===== config.mk =====
export PLATFORM = asap7
export DESIGN_NAME = hazard_control_unit_flat
export DESIGN_NICKNAME = d
export VERILOG_FILES = /design/src/rtl/hazard_control_unit_if.sv /design/src/rtl/hazard_control_unit.sv /design/src/flat_wrapper.sv
export SDC_FILE = /design/constraint.sdc
export NUM_CORES = 1
export LEC_CHECK = 0
export BUFFER_PORTS_ARGS = -buffer_cell BUFx3_ASAP7_75t_R
export CORE_UTILIZATION = 60
export CORNER = TC
export CTS_BUF_LIST = BUFx4_ASAP7_75t_R
export CTS_CLUSTER_SIZE = 14
export DETAILED_ROUTE_END_ITERATION = 10
export HOLD_SLACK_MARGIN = 3.0
export PLACE_DENSITY = 0.91
export SLEW_MARGIN = 20
export SYNTH_ARGS = -nofsm -noshare
export SYNTH_HDL_FRONTEND = slang
export SYNTH_SLANG_ARGS = --single-unit

===== constraint.sdc =====
# times in ps, capacitances in fF
create_clock -name clk -period 770 [get_ports clk]
set_input_delay 0 -clock clk [delete_from_list [all_inputs] [get_ports clk]]
set_output_delay 0 -clock clk [all_outputs]
set_load 0.5 [all_outputs]

===== src/rtl/hazard_control_unit_if.sv =====
// Hazard-control bundle between the pipeline datapath and hazard_control_unit.
// master: datapath side, which drives the stage status and receives the stall/flush controls.
// slave:  the hazard unit, which receives the status and drives the controls and counters.
//   E_op, E_dstM, D_srcA, D_srcB, D_uses_hilo, E_md_start, E_mispredict, M_mem_busy: status
//   F_stall, D_stall, D_bubble, E_stall, E_bubble, M_stall, W_bubble: pipeline controls
//   md_busy: mul/div unit busy; stall_cnt, flush_cnt: saturating performance counters
interface hazard_control_unit_if #(
  parameter int unsigned REG_W = 5,
  parameter int unsigned OP_W  = 6,
  parameter int unsigned CNT_W = 32
);
  logic [OP_W-1:0]  E_op;
  logic [REG_W-1:0] E_dstM;
  logic [REG_W-1:0] D_srcA;
  logic [REG_W-1:0] D_srcB;
  logic             D_uses_hilo;
  logic             E_md_start;
  logic             E_mispredict;
  logic             M_mem_busy;
  logic             F_stall;
  logic             D_stall;
  logic             D_bubble;
  logic             E_stall;
  logic             E_bubble;
  logic             M_stall;
  logic             W_bubble;
  logic             md_busy;
  logic [CNT_W-1:0] stall_cnt;
  logic [CNT_W-1:0] flush_cnt;

  modport master (
    output E_op, E_dstM, D_srcA, D_srcB, D_uses_hilo, E_md_start, E_mispredict, M_mem_busy,
    input  F_stall, D_stall, D_bubble, E_stall, E_bubble, M_stall, W_bubble, md_busy,
    input  stall_cnt, flush_cnt
  );

  modport slave (
    input  E_op, E_dstM, D_srcA, D_srcB, D_uses_hilo, E_md_start, E_mispredict, M_mem_busy,
    output F_stall, D_stall, D_bubble, E_stall, E_bubble, M_stall, W_bubble, md_busy,
    output stall_cnt, flush_cnt
  );
endinterface


===== src/rtl/hazard_control_unit.sv =====
// Central stall/flush controller for a 5-stage F/D/E/M/W pipeline.
// Resolves memory wait states, mispredict flushes, load-use hazards (with a configurable
// bubble count) and the multi-cycle mul/div interlock, in that priority order, and keeps
// saturating counts of stall cycles and flushes.
// Ports:
//   clk  rising-edge clock
//   rst  asynchronous active-high reset; all pipeline controls read 0 while it is high
//   hz   hazard_control_unit_if.slave bundle (stage status in, controls/counters out)
module hazard_control_unit #(
  parameter int unsigned     REG_W  = 5,
  parameter int unsigned     OP_W   = 6,
  parameter logic [OP_W-1:0] OP_LW  = OP_W'(6'h23),
  parameter int unsigned     LU_CYC = 1,
  parameter int unsigned     MD_LAT = 32,
  parameter int unsigned     CNT_W  = 32
) (
  input logic                  clk,
  input logic                  rst,
  hazard_control_unit_if.slave hz
);

  localparam int unsigned LuW = (LU_CYC > 1) ? $clog2(LU_CYC) : 1;
  localparam int unsigned MdW = $clog2(MD_LAT);

  typedef enum logic {LuIdle, LuWait} lu_state_e;
  typedef enum logic {MdIdle, MdBusy} md_state_e;

  lu_state_e        lu_state_q;
  logic [LuW-1:0]   lu_left_q;
  md_state_e        md_state_q;
  logic [MdW-1:0]   md_left_q;
  logic [CNT_W-1:0] stall_cnt_q;
  logic [CNT_W-1:0] flush_cnt_q;

  logic lu_hit, md_busy;
  logic mem_term, flush_term, lu_term, md_term;
  logic f_stall;

  // Precise match only: a zero destination never hazards.
  assign lu_hit = (hz.E_op == OP_LW) && (hz.E_dstM != REG_W'(0)) &&
                  ((hz.E_dstM == hz.D_srcA) || (hz.E_dstM == hz.D_srcB));

  assign md_busy    = (md_state_q == MdBusy);
  assign mem_term   = hz.M_mem_busy;
  assign flush_term = !mem_term && hz.E_mispredict;
  assign lu_term    = !mem_term && !flush_term && (lu_hit || (lu_state_q == LuWait));
  assign md_term    = !mem_term && !flush_term && md_busy && (hz.D_uses_hilo || hz.E_md_start);

  // Controls are combinational so a load-use hit stalls in the same cycle; gating with rst
  // makes them drop immediately on an asynchronous reset.
  always_comb begin
    f_stall     = 1'b0;
    hz.D_stall  = 1'b0;
    hz.D_bubble = 1'b0;
    hz.E_stall  = 1'b0;
    hz.E_bubble = 1'b0;
    hz.M_stall  = 1'b0;
    hz.W_bubble = 1'b0;
    if (!rst) begin
      f_stall     = mem_term || lu_term || md_term;
      hz.D_stall  = mem_term || lu_term || md_term;
      hz.E_stall  = mem_term;
      hz.M_stall  = mem_term;
      hz.W_bubble = mem_term;
      hz.D_bubble = flush_term;
      hz.E_bubble = flush_term || lu_term || md_term;
    end
  end

  assign hz.F_stall   = f_stall;
  assign hz.md_busy   = md_busy;
  assign hz.stall_cnt = stall_cnt_q;
  assign hz.flush_cnt = flush_cnt_q;

  // Load-use FSM: holds through memory waits, aborts on a flush.
  always_ff @(posedge clk or posedge rst) begin
    if (rst) begin
      lu_state_q <= LuIdle;
      lu_left_q  <= '0;
    end else if (!mem_term) begin
      if (flush_term) begin
        lu_state_q <= LuIdle;
        lu_left_q  <= '0;
      end else begin
        unique case (lu_state_q)
          LuIdle: begin
            if (lu_hit && (LU_CYC > 1)) begin
              lu_state_q <= LuWait;
              lu_left_q  <= LuW'(LU_CYC - 1);
            end
          end
          LuWait: begin
            lu_left_q <= lu_left_q - LuW'(1);
            if (lu_left_q == LuW'(1)) lu_state_q <= LuIdle;
          end
          default: lu_state_q <= LuIdle;
        endcase
      end
    end
  end

  // Mul/div FSM: counts regardless of stalls; a start while busy is ignored.
  always_ff @(posedge clk or posedge rst) begin
    if (rst) begin
      md_state_q <= MdIdle;
      md_left_q  <= '0;
    end else begin
      unique case (md_state_q)
        MdIdle: begin
          if (hz.E_md_start) begin
            md_state_q <= MdBusy;
            md_left_q  <= MdW'(MD_LAT - 1);
          end
        end
        MdBusy: begin
          md_left_q <= md_left_q - MdW'(1);
          if (md_left_q == MdW'(1)) md_state_q <= MdIdle;
        end
        default: md_state_q <= MdIdle;
      endcase
    end
  end

  always_ff @(posedge clk or posedge rst) begin
    if (rst) begin
      stall_cnt_q <= '0;
      flush_cnt_q <= '0;
    end else begin
      if (f_stall && (stall_cnt_q != '1)) stall_cnt_q <= stall_cnt_q + CNT_W'(1);
      if (flush_term && (flush_cnt_q != '1)) flush_cnt_q <= flush_cnt_q + CNT_W'(1);
    end
  end

endmodule

===== src/flat_wrapper.sv =====
// flat-port wrapper written by rule: the top's interface ports become plain ports
module hazard_control_unit_flat 
#(
  parameter int unsigned     REG_W  = 5,
  parameter int unsigned     OP_W   = 6,
  parameter logic [OP_W-1:0] OP_LW  = OP_W'(6'h23),
  parameter int unsigned     LU_CYC = 1,
  parameter int unsigned     MD_LAT = 32,
  parameter int unsigned     CNT_W  = 32
)
  (clk, rst, hz_E_op, hz_E_dstM, hz_D_srcA, hz_D_srcB, hz_D_uses_hilo, hz_E_md_start, hz_E_mispredict, hz_M_mem_busy, hz_F_stall, hz_D_stall, hz_D_bubble, hz_E_stall, hz_E_bubble, hz_M_stall, hz_W_bubble, hz_md_busy, hz_stall_cnt, hz_flush_cnt);
  hazard_control_unit_if #(.REG_W(REG_W), .OP_W(OP_W), .CNT_W(CNT_W)) hz_i ();
  input logic clk;
  input logic rst;
  input wire logic [$bits(hz_i.E_op)-1:0] hz_E_op;
  input wire logic [$bits(hz_i.E_dstM)-1:0] hz_E_dstM;
  input wire logic [$bits(hz_i.D_srcA)-1:0] hz_D_srcA;
  input wire logic [$bits(hz_i.D_srcB)-1:0] hz_D_srcB;
  input wire logic [$bits(hz_i.D_uses_hilo)-1:0] hz_D_uses_hilo;
  input wire logic [$bits(hz_i.E_md_start)-1:0] hz_E_md_start;
  input wire logic [$bits(hz_i.E_mispredict)-1:0] hz_E_mispredict;
  input wire logic [$bits(hz_i.M_mem_busy)-1:0] hz_M_mem_busy;
  output wire logic [$bits(hz_i.F_stall)-1:0] hz_F_stall;
  output wire logic [$bits(hz_i.D_stall)-1:0] hz_D_stall;
  output wire logic [$bits(hz_i.D_bubble)-1:0] hz_D_bubble;
  output wire logic [$bits(hz_i.E_stall)-1:0] hz_E_stall;
  output wire logic [$bits(hz_i.E_bubble)-1:0] hz_E_bubble;
  output wire logic [$bits(hz_i.M_stall)-1:0] hz_M_stall;
  output wire logic [$bits(hz_i.W_bubble)-1:0] hz_W_bubble;
  output wire logic [$bits(hz_i.md_busy)-1:0] hz_md_busy;
  output wire logic [$bits(hz_i.stall_cnt)-1:0] hz_stall_cnt;
  output wire logic [$bits(hz_i.flush_cnt)-1:0] hz_flush_cnt;
  assign hz_i.E_op = hz_E_op;
  assign hz_i.E_dstM = hz_E_dstM;
  assign hz_i.D_srcA = hz_D_srcA;
  assign hz_i.D_srcB = hz_D_srcB;
  assign hz_i.D_uses_hilo = hz_D_uses_hilo;
  assign hz_i.E_md_start = hz_E_md_start;
  assign hz_i.E_mispredict = hz_E_mispredict;
  assign hz_i.M_mem_busy = hz_M_mem_busy;
  assign hz_F_stall = hz_i.F_stall;
  assign hz_D_stall = hz_i.D_stall;
  assign hz_D_bubble = hz_i.D_bubble;
  assign hz_E_stall = hz_i.E_stall;
  assign hz_E_bubble = hz_i.E_bubble;
  assign hz_M_stall = hz_i.M_stall;
  assign hz_W_bubble = hz_i.W_bubble;
  assign hz_md_busy = hz_i.md_busy;
  assign hz_stall_cnt = hz_i.stall_cnt;
  assign hz_flush_cnt = hz_i.flush_cnt;
  hazard_control_unit #(.REG_W(REG_W), .OP_W(OP_W), .OP_LW(OP_LW), .LU_CYC(LU_CYC), .MD_LAT(MD_LAT), .CNT_W(CNT_W)) u_core (.clk(clk), .rst(rst), .hz(hz_i));
endmodule

# Word-level counts from Yosys, hierarchy flattened
# Index checks and enable logic that the tools add are counted.
# word_totals
output_inout_bits	72
wordCells	54
input_bits	27
ff_bits	72
# op_classes
n_reduce_logical	21
n_eq_ne	7
add_sub_neg	4
bitwise_logic	2
mux	14
# op_table
operator	n
adder 32 x 1 -> 32 bit (second input constant)	2
inequality test 32 bit (second input constant)	2
two-way mux 1 bit	11
== test 5 bit	2
one-hot mux 5 bit (2 select lines)	1
logical AND 1 bit	9
logical OR 1 bit	7
== test 6 bit (second input constant)	1
== test 5 x 1 -> 1 bit (second input constant)	1
two-way mux 5 bit	1
nonzero test 5 bit	1
subtractor 5 x 1 -> 5 bit (second input constant)	1
logical NOT 1 bit	2
inequality test 2 bit (second input constant)	1
NOT 1 bit	2
one-hot mux 1 bit (2 select lines)	1
AND reduction 2 bit	1
nonzero test 2 bit	1
subtractor 1 bit (second input constant)	1

# Longest topological paths before layout
# Gate-level depths: netlist of run 1.
# depth
depth_word	9
depth_mapped	9
ltp_nobuf	7

# Least setup slack after synthesis of run 1
# No wires, ideal clock.
# synth_timing
path_kind	input-to-reg
from	input rst
to	register u_core.stall_cnt_q[10], in the netlist u_core.hz.stall_cnt[10]
setup_slack_ps	327.0
required_ps	751.2
cell_stages	7
arrival_time_ps	424.2
cell_sequence	INVx1 -> OAI21x1 -> OA21x2 -> BUFx2 -> BUFx2 -> OR3x1 -> XNOR2x2
# synth_between
elab_chain_len	2
# synth_lines
item	line	rtl
start, declared	flat_wrapper.sv:14	input logic rst;
two-way mux 1 bit	hazard_control_unit.sv:59	if (!rst) begin
logical AND 1 bit	hazard_control_unit.sv:129	if (f_stall && (stall_cnt_q != '1)) stall_cnt_q <= stall_cnt_q + CNT_W'(1);
end signal, assigned	hazard_control_unit.sv:129	
end, declared	hazard_control_unit.sv:32	logic [CNT_W-1:0] stall_cnt_q;
# No other way between the ends.
# A chain may end at the register's enable or synchronous reset.

# Worst setup path after layout of run 1
# layout_timing
from	register u_core.stall_cnt_q[23], in the netlist u_core.hz.stall_cnt[23]
to	register u_core.stall_cnt_q[26], in the netlist u_core.hz.stall_cnt[26]
# layout_between
elab_chain_len	2
elab_cells_between_ends	3
# layout_lines
item
parallel branches: the longest is 2 deep, another holds adder 32 x 1 -> 32 bit
# Parallel ways; which one is timed is not known.

==> flow_summary.json, run 1 <==
{
  "outcome": "complete, no violations",
  "antenna_cells": 0,
  "crit_end": "u_core.hz.stall_cnt[26]$_DFFE_PP0P_",
  "netlist_top_cells_area": "DFFASRHQNx1 46%, XNOR2x2 10%, INVx1 5.6%, OR3x1 4.7%, NOR2x1 4.1%",
  "skew_ps": 5.227,
  "io_pins": 99,
  "vias": 4306,
  "crit_fanout": 13,
  "leakage_nw": 59.57,
  "netlist_area_um2": 59.79,
  "synthFlopType": "DFFASRHQNx1",
  "drv_cap": 0,
  "cp-end-kind": "flip-flop",
  "grt_start_max_net_pins": 77,
  "vias_per_cell": 6.554,
  "synth_top_area_share": 0.4565,
  "crit_start": "u_core.hz.stall_cnt[23]$_DFFE_PP0P_",
  "overflow": 0,
  "synth_cells": 404,
  "first_iter_violations": 90,
  "cts_made_buffers": 9,
  "clock_sinks": 72,
  "cts.path.max_buffers": 2,
  "dp_hpwl_um": 881.2,
  "grt_pass1_vias": 4016,
  "tightest_slew_ps": 216.4,
  "layout.nets": 607,
  "hold_class": "input pin to async pin",
  "finalHoldViolCount": 0,
  "ant_nets": 0,
  "peakVddDrop_mv": 1.488,
  "timing.rr.start": "u_core.hz.stall_cnt[23]$_DFFE_PP0P_",
  "tritoncts": "built",
  "cts_root_buf": "BUFx4",
  "die_area_um2": 143.6,
  "period_share": 0.5207,
  "syn_area_per_cell_um2": 0.1480,
  "drive_gt1_frac": 0.3624,
  "die_h_um": 11.98,
  "setup_slack_ps": 369.0,
  "critical_path_class": "flip-flop to flip-flop",
  "avgRoutedWirePerCell_um": 1.705,
  "required_ps": 814,
  "placementRows": 36,
  "finalCriticalPeriod_ps": 401.0,
  "yosys.area.top_type": "DFFASRHQNx1",
  "initial_core_util": 0.6191,
  "power_density_nw_per_um2": 4050,
  "drtPass1Iterations": 4,
  "slew_headroom": 0.3238,
  "cts_setup_buffers": 0,
  "r2r_end": "u_core.hz.stall_cnt[26]$_DFFE_PP0P_",
  "ys_types": 36,
  "dp.cells": 634,
  "regToRegSetupSlack_ps": 369,
  "layout_commonest_cell": "BUFx3",
  "ff2ff_path_depth": 6,
  "final_cell_mix": "99 x BUFx3, 75 x INVx1, 72 x DFFASRHQNx1, 72 x TIEHIx1, 39 x XNOR2x2",
  "routed_wl_um": 1120,
  "fill_cells": 433,
  "synth_seq_cells": 72,
  "fmax_mhz": 2494,
  "area_growth_pct": 24.90,
  "rsz0062_at_grt": "no",
  "tns_ps": 0,
  "drc": 0,
  "gp_congestion": 0.5399,
  "async_reset_ff_frac": 1.000,
  "dieWidth_um": 11.98,
  "grt_pass1_wl_um": 1851,
  "final_cells": 657,
  "track_usage": 0.09502,
  "place_ws_ps": 379.3,
  "startpoint_type": "flip-flop",
  "setup_viol": 0,
  "core_area_um2": 96.58,
  "clk_transition_reported_paths_ps": 22,
  "numPortBuffers": 98,
  "htreeDepth": 3,
  "yosysWarnings": 1,
  "clock_latency_ps": 63,
  "synth_seq_area_share": 0.4565,
  "critPathArrivalTime_ps": 445,
  "finalMaxSlewViolations": 0
}
worst min-delay path by stage:
stage	slack (ps)	from	cells past startpoint	endpoint
after floorplan	11	hz_M_mem_busy	1	u_core.lu_state_q$_DFFE_PP0N_
after global placement	34	hz_M_mem_busy	2	u_core.lu_state_q$_DFFE_PP0N_
final	0.8	rst	3	u_core.md_left_q[1]$_DFFE_PP0P_
after CTS	4	rst	3	u_core.hz.stall_cnt[27]$_DFFE_PP0P_
after detailed placement	34	hz_M_mem_busy	2	u_core.lu_state_q$_DFFE_PP0N_
after global routing	3	rst	3	u_core.hz.stall_cnt[30]$_DFFE_PP0P_
state kept, by name, summed over array words and instances (netlist names):
| register | flops |
|---|---|
| u_core.hz.flush_cnt | 32 |
| u_core.hz.md_busy | 1 |
| u_core.lu_state_q | 1 |
| u_core.hz.stall_cnt | 32 |
| u_core.lu_left_q | 1 |
| u_core.md_left_q | 5 |
critical path, cell delays in order, from the launching register on:
cell and delay (ps):
DFFASRHQNx1 76, OR5x1 71, OR5x1 59, OR3x1 61, AND5x1 44, OA211x2 40, XNOR2x2 31
metrics by stage:
stage	cell area [um2]	total power, mW	util	hold slack, ps
6_report	74.68	0.3025	0.7732	0.7922
5_1_grt	74.68	0.3124	0.7732	3.308
4_1_cts	74.68	0.3030	0.7732	4.493
3_5_place_dp	72.71	0.2386	0.7529	34.17
3_3_place_gp	72.71	0.2360	0.7529	33.57
2_1_floorplan	62.90	0.2051	-	10.69
power breakdown:
part	internal (mW)	switching [mW]	leakage [nW]
combinational	0.0555	0.0393	44.8
sequential	0.119	0.0231	13.2
clock	0.0262	0.0396	1.65
cell type report:
class	count	area, um2	area share
tie	72	3.149	0.04217
sequential	72	27.29	0.3655
clock buffer	10	1.021	0.01367
clock inverter	6	0.4374	0.005857
inverter	77	3.397	0.04549
tap	72	2.100	0.02811
multi-input combinational	242	28.11	0.3764
timing repair buffer	106	9.171	0.1228
per-layer routing:
metal / GRT usage / routed length [um] / share of wire
M2: 0.2175 / 394 / 0.35
M3: 0.1884 / 556 / 0.50
M4: 0.03068 / 127 / 0.11
M5: 0.03058 / 43 / 0.038
M6: 0 / 0 / 0
M7: 0 / 0 / 0
repair_timing:
item | CTS | global route
endpoints found under the hold margin | 9 | 0
gates resized for setup | 0 | 0
hold buffers | 7 | 0
endpoints found under the setup margin | 0 | 0
cell families after synthesis:
| family | count (synthesis) | share of synthesized area |
|---|---|---|
| simple gates | 147 | 0.2434 |
| buf+inv | 89 | 0.07267 |
| flops | 72 | 0.4565 |
| xor+xnor | 57 | 0.1548 |
| compound gates | 38 | 0.07193 |
| other cells | 1 | 0.0007315 |
synth_stat cells (8+ instances only):
library cell	number
OA21x2	11
BUFx2	10
OAI21x1	12
NOR2x1	28
AND3x1	9
INVx1	76
XNOR2x1	8
OR5x1	13
XOR2x2	10
OR4x1	21
AND2x2	13
DFFASRHQNx1	72
XNOR2x2	39
OR3x1	32
No activity file was read; power rests on OpenSTA's default activity.
==> run 2, diff against run 1 <==
- CORE_UTILIZATION: 60 -> 57
- PLACE_DENSITY: 0.91 -> 0.88
- clock period: 770 -> 390 ps (I/O delays scaled with it)
==> flow_summary.json, run 2 (same netlist as run 1, synthesis figures left out) <==
{
  "initial_core_util": 0.5864,
  "tritoncts": "built",
  "multi_input_comb_area_um2": 28.11,
  "peakVddDrop_mv": 3.215,
  "cts.path.max_buffers": 2,
  "area_growth_pct": 27.07,
  "cts_setup_buffers": 0,
  "seq_area_um2": 27.29,
  "drv_cap": 0,
  "layout.nets": 622,
  "ff2ff_path_depth": 6,
  "overflow": 0,
  "finalMaxSlewViolations": 0,
  "final_cell_mix": "114 x BUFx3, 75 x INVx1, 72 x DFFASRHQNx1, 72 x TIEHIx1, 39 x XNOR2x2",
  "cts-hold-fix-buffers": 7,
  "grt_pass1_vias": 4113,
  "required_ps": 433,
  "drive_gt1_frac": 0.3783,
  "cts_made_buffers": 9,
  "power_density_nw_per_um2": 7840,
  "dieWidth_um": 12.24,
  "grt_start_max_net_pins": 76,
  "layout_commonest_cell": "BUFx3",
  "clock_sinks": 72,
  "finalHoldViolCount": 0,
  "ant_nets": 0,
  "numPortBuffers": 98,
  "setup_viol": 0,
  "post_cts_resized": 0,
  "timing.rr.start": "u_core.hz.flush_cnt[8]$_DFFE_PP0P_",
  "vias_per_cell": 6.393,
  "htreeDepth": 3,
  "gp_congestion": 0.5454,
  "tightest_slew_ps": 219.8,
  "outcome": "complete, no violations",
  "skew_ps": 4.442,
  "cts_root_buf": "BUFx4",
  "finalCriticalPeriod_ps": 361.0,
  "period_share": 0.9258,
  "regToRegSetupSlack_ps": 29,
  "die_h_um": 12.24,
  "leakage_nw": 62.26,
  "hold_slack_ps": 2.643,
  "vias": 4309,
  "die_area_um2": 149.9,
  "io_pins": 99,
  "clk_transition_reported_paths_ps": 23,
  "clock_latency_ps": 62,
  "crit_fanout": 5,
  "track_usage": 0.09536,
  "dp_hpwl_um": 897,
  "first_iter_violations": 118,
  "drc": 0,
  "grt_pass1_wl_um": 1882,
  "drtPass1Iterations": 4,
  "fill_cells": 502,
  "avgRoutedWirePerCell_um": 1.681,
  "startpoint_type": "flip-flop",
  "critical_path_class": "flip-flop to flip-flop",
  "critPathArrivalTime_ps": 404,
  "placementRows": 37,
  "slew_headroom": 0.3132,
  "hold_class": "input pin to async pin",
  "core_area_um2": 102.0,
  "antenna_cells": 0,
  "fin_util": 0.7452,
  "rsz0062_at_grt": "no",
  "fmax_mhz": 2770,
  "tns_ps": 0,
  "cp-end-kind": "flip-flop",
  "routed_wl_um": 1133,
  "r2r_end": "u_core.hz.flush_cnt[27]$_DFFE_PP0P_"
}
[run 2: how the worst max path moves through the flow]
stage,from,endpoint,slack [ps],cells past startpoint
6_report,u_core.hz.flush_cnt[8]$_DFFE_PP0P_,u_core.hz.flush_cnt[27]$_DFFE_PP0P_,29,6
5_1_grt,u_core.hz.flush_cnt[8]$_DFFE_PP0P_,u_core.hz.flush_cnt[27]$_DFFE_PP0P_,20,6
4_1_cts,u_core.hz.flush_cnt[8]$_DFFE_PP0P_,u_core.hz.flush_cnt[27]$_DFFE_PP0P_,29,6
3_5_place_dp,u_core.hz.flush_cnt[8]$_DFFE_PP0P_,u_core.hz.flush_cnt[27]$_DFFE_PP0P_,31,6
3_3_place_gp,u_core.hz.flush_cnt[8]$_DFFE_PP0P_,u_core.hz.flush_cnt[27]$_DFFE_PP0P_,36,6
2_1_floorplan,u_core.hz.flush_cnt[1]$_DFFE_PP0P_,u_core.hz.flush_cnt[27]$_DFFE_PP0P_,19,7
[run 2: power breakdown]
part	internal [mW]	leakage (nW)	switching, mW
combinational	0.115	47.6	0.0828
clock	0.0501	1.53	0.0740
sequential	0.234	13.2	0.0396
total	0.399	62.3	0.196
[run 2: per-stage QoR]
stage          std cells  total power, mW  cell area [um2]  setup WS (ps)
2_1_floorplan        475           0.4044            62.91          18.58
3_3_place_gp         651           0.4725            74.08          35.60
3_5_place_dp         651           0.4764            74.08          30.82
4_1_cts              674           0.5986            75.98          28.60
5_1_grt              674           0.6195            75.98          20.30
6_report             674           0.5957            75.98          28.96
[run 2: cell type report]
class	instances	area share
clock buffer	10	0.01343
clock inverter	6	0.004798
inverter	77	0.04471
multi-input combinational	242	0.3700
sequential	72	0.3592
tap	74	0.02840
tie	72	0.04145
timing repair buffer	121	0.1380
[run 2: worst max-delay path, stage by stage (launching register included)]
cell and delay (ps):
DFFASRHQNx1 78, OR4x2 50, OR5x1 51, OR4x2 64, NAND3x1 42, OR3x1 32
XNOR2x1 23
[run 2: layer usage]
metal,vias to the layer above,GRT usage,wire (um)
M4,56,0.03769,145
M3,323,0.1921,562
M7,-,0,0
M1,1632,-,-
M5,0,0.03317,42
M2,2298,0.2061,382
M6,0,0,0
==> run 3, diff against run 2 <==
- SETUP_SLACK_MARGIN: unset -> 5.0
- clock period: 390 -> 338 ps (I/O delays scaled with it)
==> flow_summary.json, run 3 (same netlist as run 1, synthesis figures left out) <==
{
  "drtPass1Iterations": 4,
  "routed_wl_um": 1211,
  "required_ps": 382,
  "die_h_um": 12.24,
  "outcome": "complete, no violations",
  "cp_slowest_cell": "DFFASRHQNx1",
  "htreeDepth": 3,
  "slowest_delay_ps": 64,
  "finalMaxSlewViolations": 0,
  "p_total_mw": 0.7094,
  "ff2ff_path_depth": 7,
  "initial_core_util": 0.5864,
  "grt_pass1_vias": 4390,
  "setup_slack_ps": 4.348,
  "cts.path.max_buffers": 2,
  "finalHoldViolCount": 0,
  "worst-path-buf-inv": 1,
  "hold_class": "input pin to flip-flop",
  "clock_sinks": 72,
  "final_cell_mix": "153 x BUFx3, 75 x INVx1, 72 x DFFASRHQNx1, 72 x TIEHIx1, 39 x XNOR2x2",
  "crit_fanout": 8,
  "finalCriticalPeriod_ps": 333.7,
  "track_usage": 0.1017,
  "layout.nets": 665,
  "overflow": 0,
  "clock_latency_ps": 63,
  "startpoint_type": "flip-flop",
  "setup_viol": 0,
  "slew_headroom": 0.6145,
  "placementRows": 37,
  "place_ws_ps": -3.953,
  "tritoncts": "built",
  "antenna_cells": 0,
  "vias": 4531,
  "leakage_nw": 70.09,
  "core_area_um2": 102.0,
  "rsz0062_at_grt": "yes",
  "numPortBuffers": 98,
  "crit_family": "simple AND/OR/NAND/NOR gates",
  "cp-end-kind": "flip-flop",
  "grt_start_max_net_pins": 76,
  "peakVddDrop_mv": 3.174,
  "grt_pass1_wl_um": 1996,
  "drive_gt1_frac": 0.4230,
  "fmax_mhz": 2997,
  "drv_cap": 0,
  "skew_ps": 4.356,
  "period_share": 0.9871,
  "power_density_nw_per_um2": 8871,
  "cts_made_buffers": 9,
  "drc": 0,
  "clk_transition_reported_paths_ps": 23,
  "ant_nets": 0,
  "io_pins": 99,
  "crit_chain": "OR5x1 > OR4x1 > OR4x2 > BUFx6f > NAND2x2 > OR3x1 > XNOR2x1",
  "gp_congestion": 0.5584,
  "critPathArrivalTime_ps": 378,
  "tightest_slew_ps": 123.4,
  "holdPathStages": 5,
  "layout_commonest_cell": "BUFx3",
  "cp.depth": 7,
  "critical_path_class": "flip-flop to flip-flop",
  "avgRoutedWirePerCell_um": 1.689,
  "vias_per_cell": 6.319,
  "area_growth_pct": 33.75,
  "die_area_um2": 149.9,
  "dp_hpwl_um": 942,
  "dieWidth_um": 12.24,
  "cts_root_buf": "BUFx4",
  "first_iter_violations": 88
}
==> run 3: worst register-to-register path, stage by stage, from the launching register on <==
cell and delay, ps:
DFFASRHQNx1 64, OR5x1 57, OR4x1 45, OR4x2 52, BUFx6f 23, NAND2x2 23, OR3x1 29, XNOR2x1 24
==> run 3: area by class of cell <==
| cell class | instances | area, um2 |
|---|---|---|
| inverters | 77 | 3.397 |
| fillers | 463 | 21.99 |
| tie cells | 72 | 3.149 |
| well taps | 74 | 2.158 |
| clock inverters | 6 | 0.3645 |
| clock buffers | 10 | 1.021 |
| multi-input cells | 242 | 28.26 |
| repair buffers | 164 | 14.33 |
| flip-flops and latches | 72 | 27.29 |
==> run 3: path summary, 6_finish.rpt <==
| check | startpoint | slack (ps) | to |
|---|---|---|---|
| worst max-delay path | u_core.hz.flush_cnt[22]$_DFFE_PP0P_ | 4 | u_core.hz.flush_cnt[2]$_DFFE_PP0P_ |
| worst min-delay path | hz_E_md_start | 6 | u_core.md_left_q[0]$_DFFE_PP0P_ |
| worst max register to register | u_core.hz.flush_cnt[22]$_DFFE_PP0P_ | 4 | u_core.hz.flush_cnt[2]$_DFFE_PP0P_ |
| worst min register to register | u_core.hz.stall_cnt[31]$_DFFE_PP0P_ | 59 | u_core.hz.stall_cnt[31]$_DFFE_PP0P_ |
| max in group asynchronous | rst | 284 | u_core.hz.stall_cnt[0]$_DFFE_PP0P_ |
| min in group asynchronous | rst | 9 | u_core.hz.stall_cnt[26]$_DFFE_PP0P_ |
==> run 3: what timing repair did <==
action | CTS | global route
hold buffers | 9 | 0
pin swaps | 4 | 3
setup buffers | 2 | 6
cloned | 0 | 0
endpoints found under the hold margin | 81 | 0
gates resized for setup | 2 | 1
setup endpoints to repair | 8 | 16
==> run 3: power breakdown <==
part	total [mW]	leakage (nW)	internal [mW]	switching, mW
registers	0.307	13.2	0.270	0.0372
logic	0.258	55.4	0.147	0.111
clock network	0.144	1.53	0.0578	0.0861
total	0.709	70.1	0.475	0.234
==> run 3: stage by stage <==
stage | instances | utilization | area (um2) | hold WS, ps | TNS [ps]
finish | 717 | 0.7844 | 79.97 | 5.993 | 0
global route | 717 | 0.7844 | 79.97 | 3.993 | -2.081
CTS | 711 | 0.7791 | 79.43 | 3.387 | 0
detailed placement | 684 | 0.7568 | 77.16 | 35.37 | -3.953
global placement | 684 | 0.7568 | 77.16 | 34.69 | 0
floorplan | 475 | - | 63.04 | 10.69 | -499.3
==> run 3: metal layers <==
metal	part of all wire	vias to the layer above	GRT usage	routed length (um)
M1	-	1718	-	-
M2	0.33	2420	0.2216	401
M3	0.50	340	0.2082	608
M4	0.13	53	0.03983	159
M5	0.036	0	0.02930	43
M6	0	0	0	0
M7	0	-	0	0
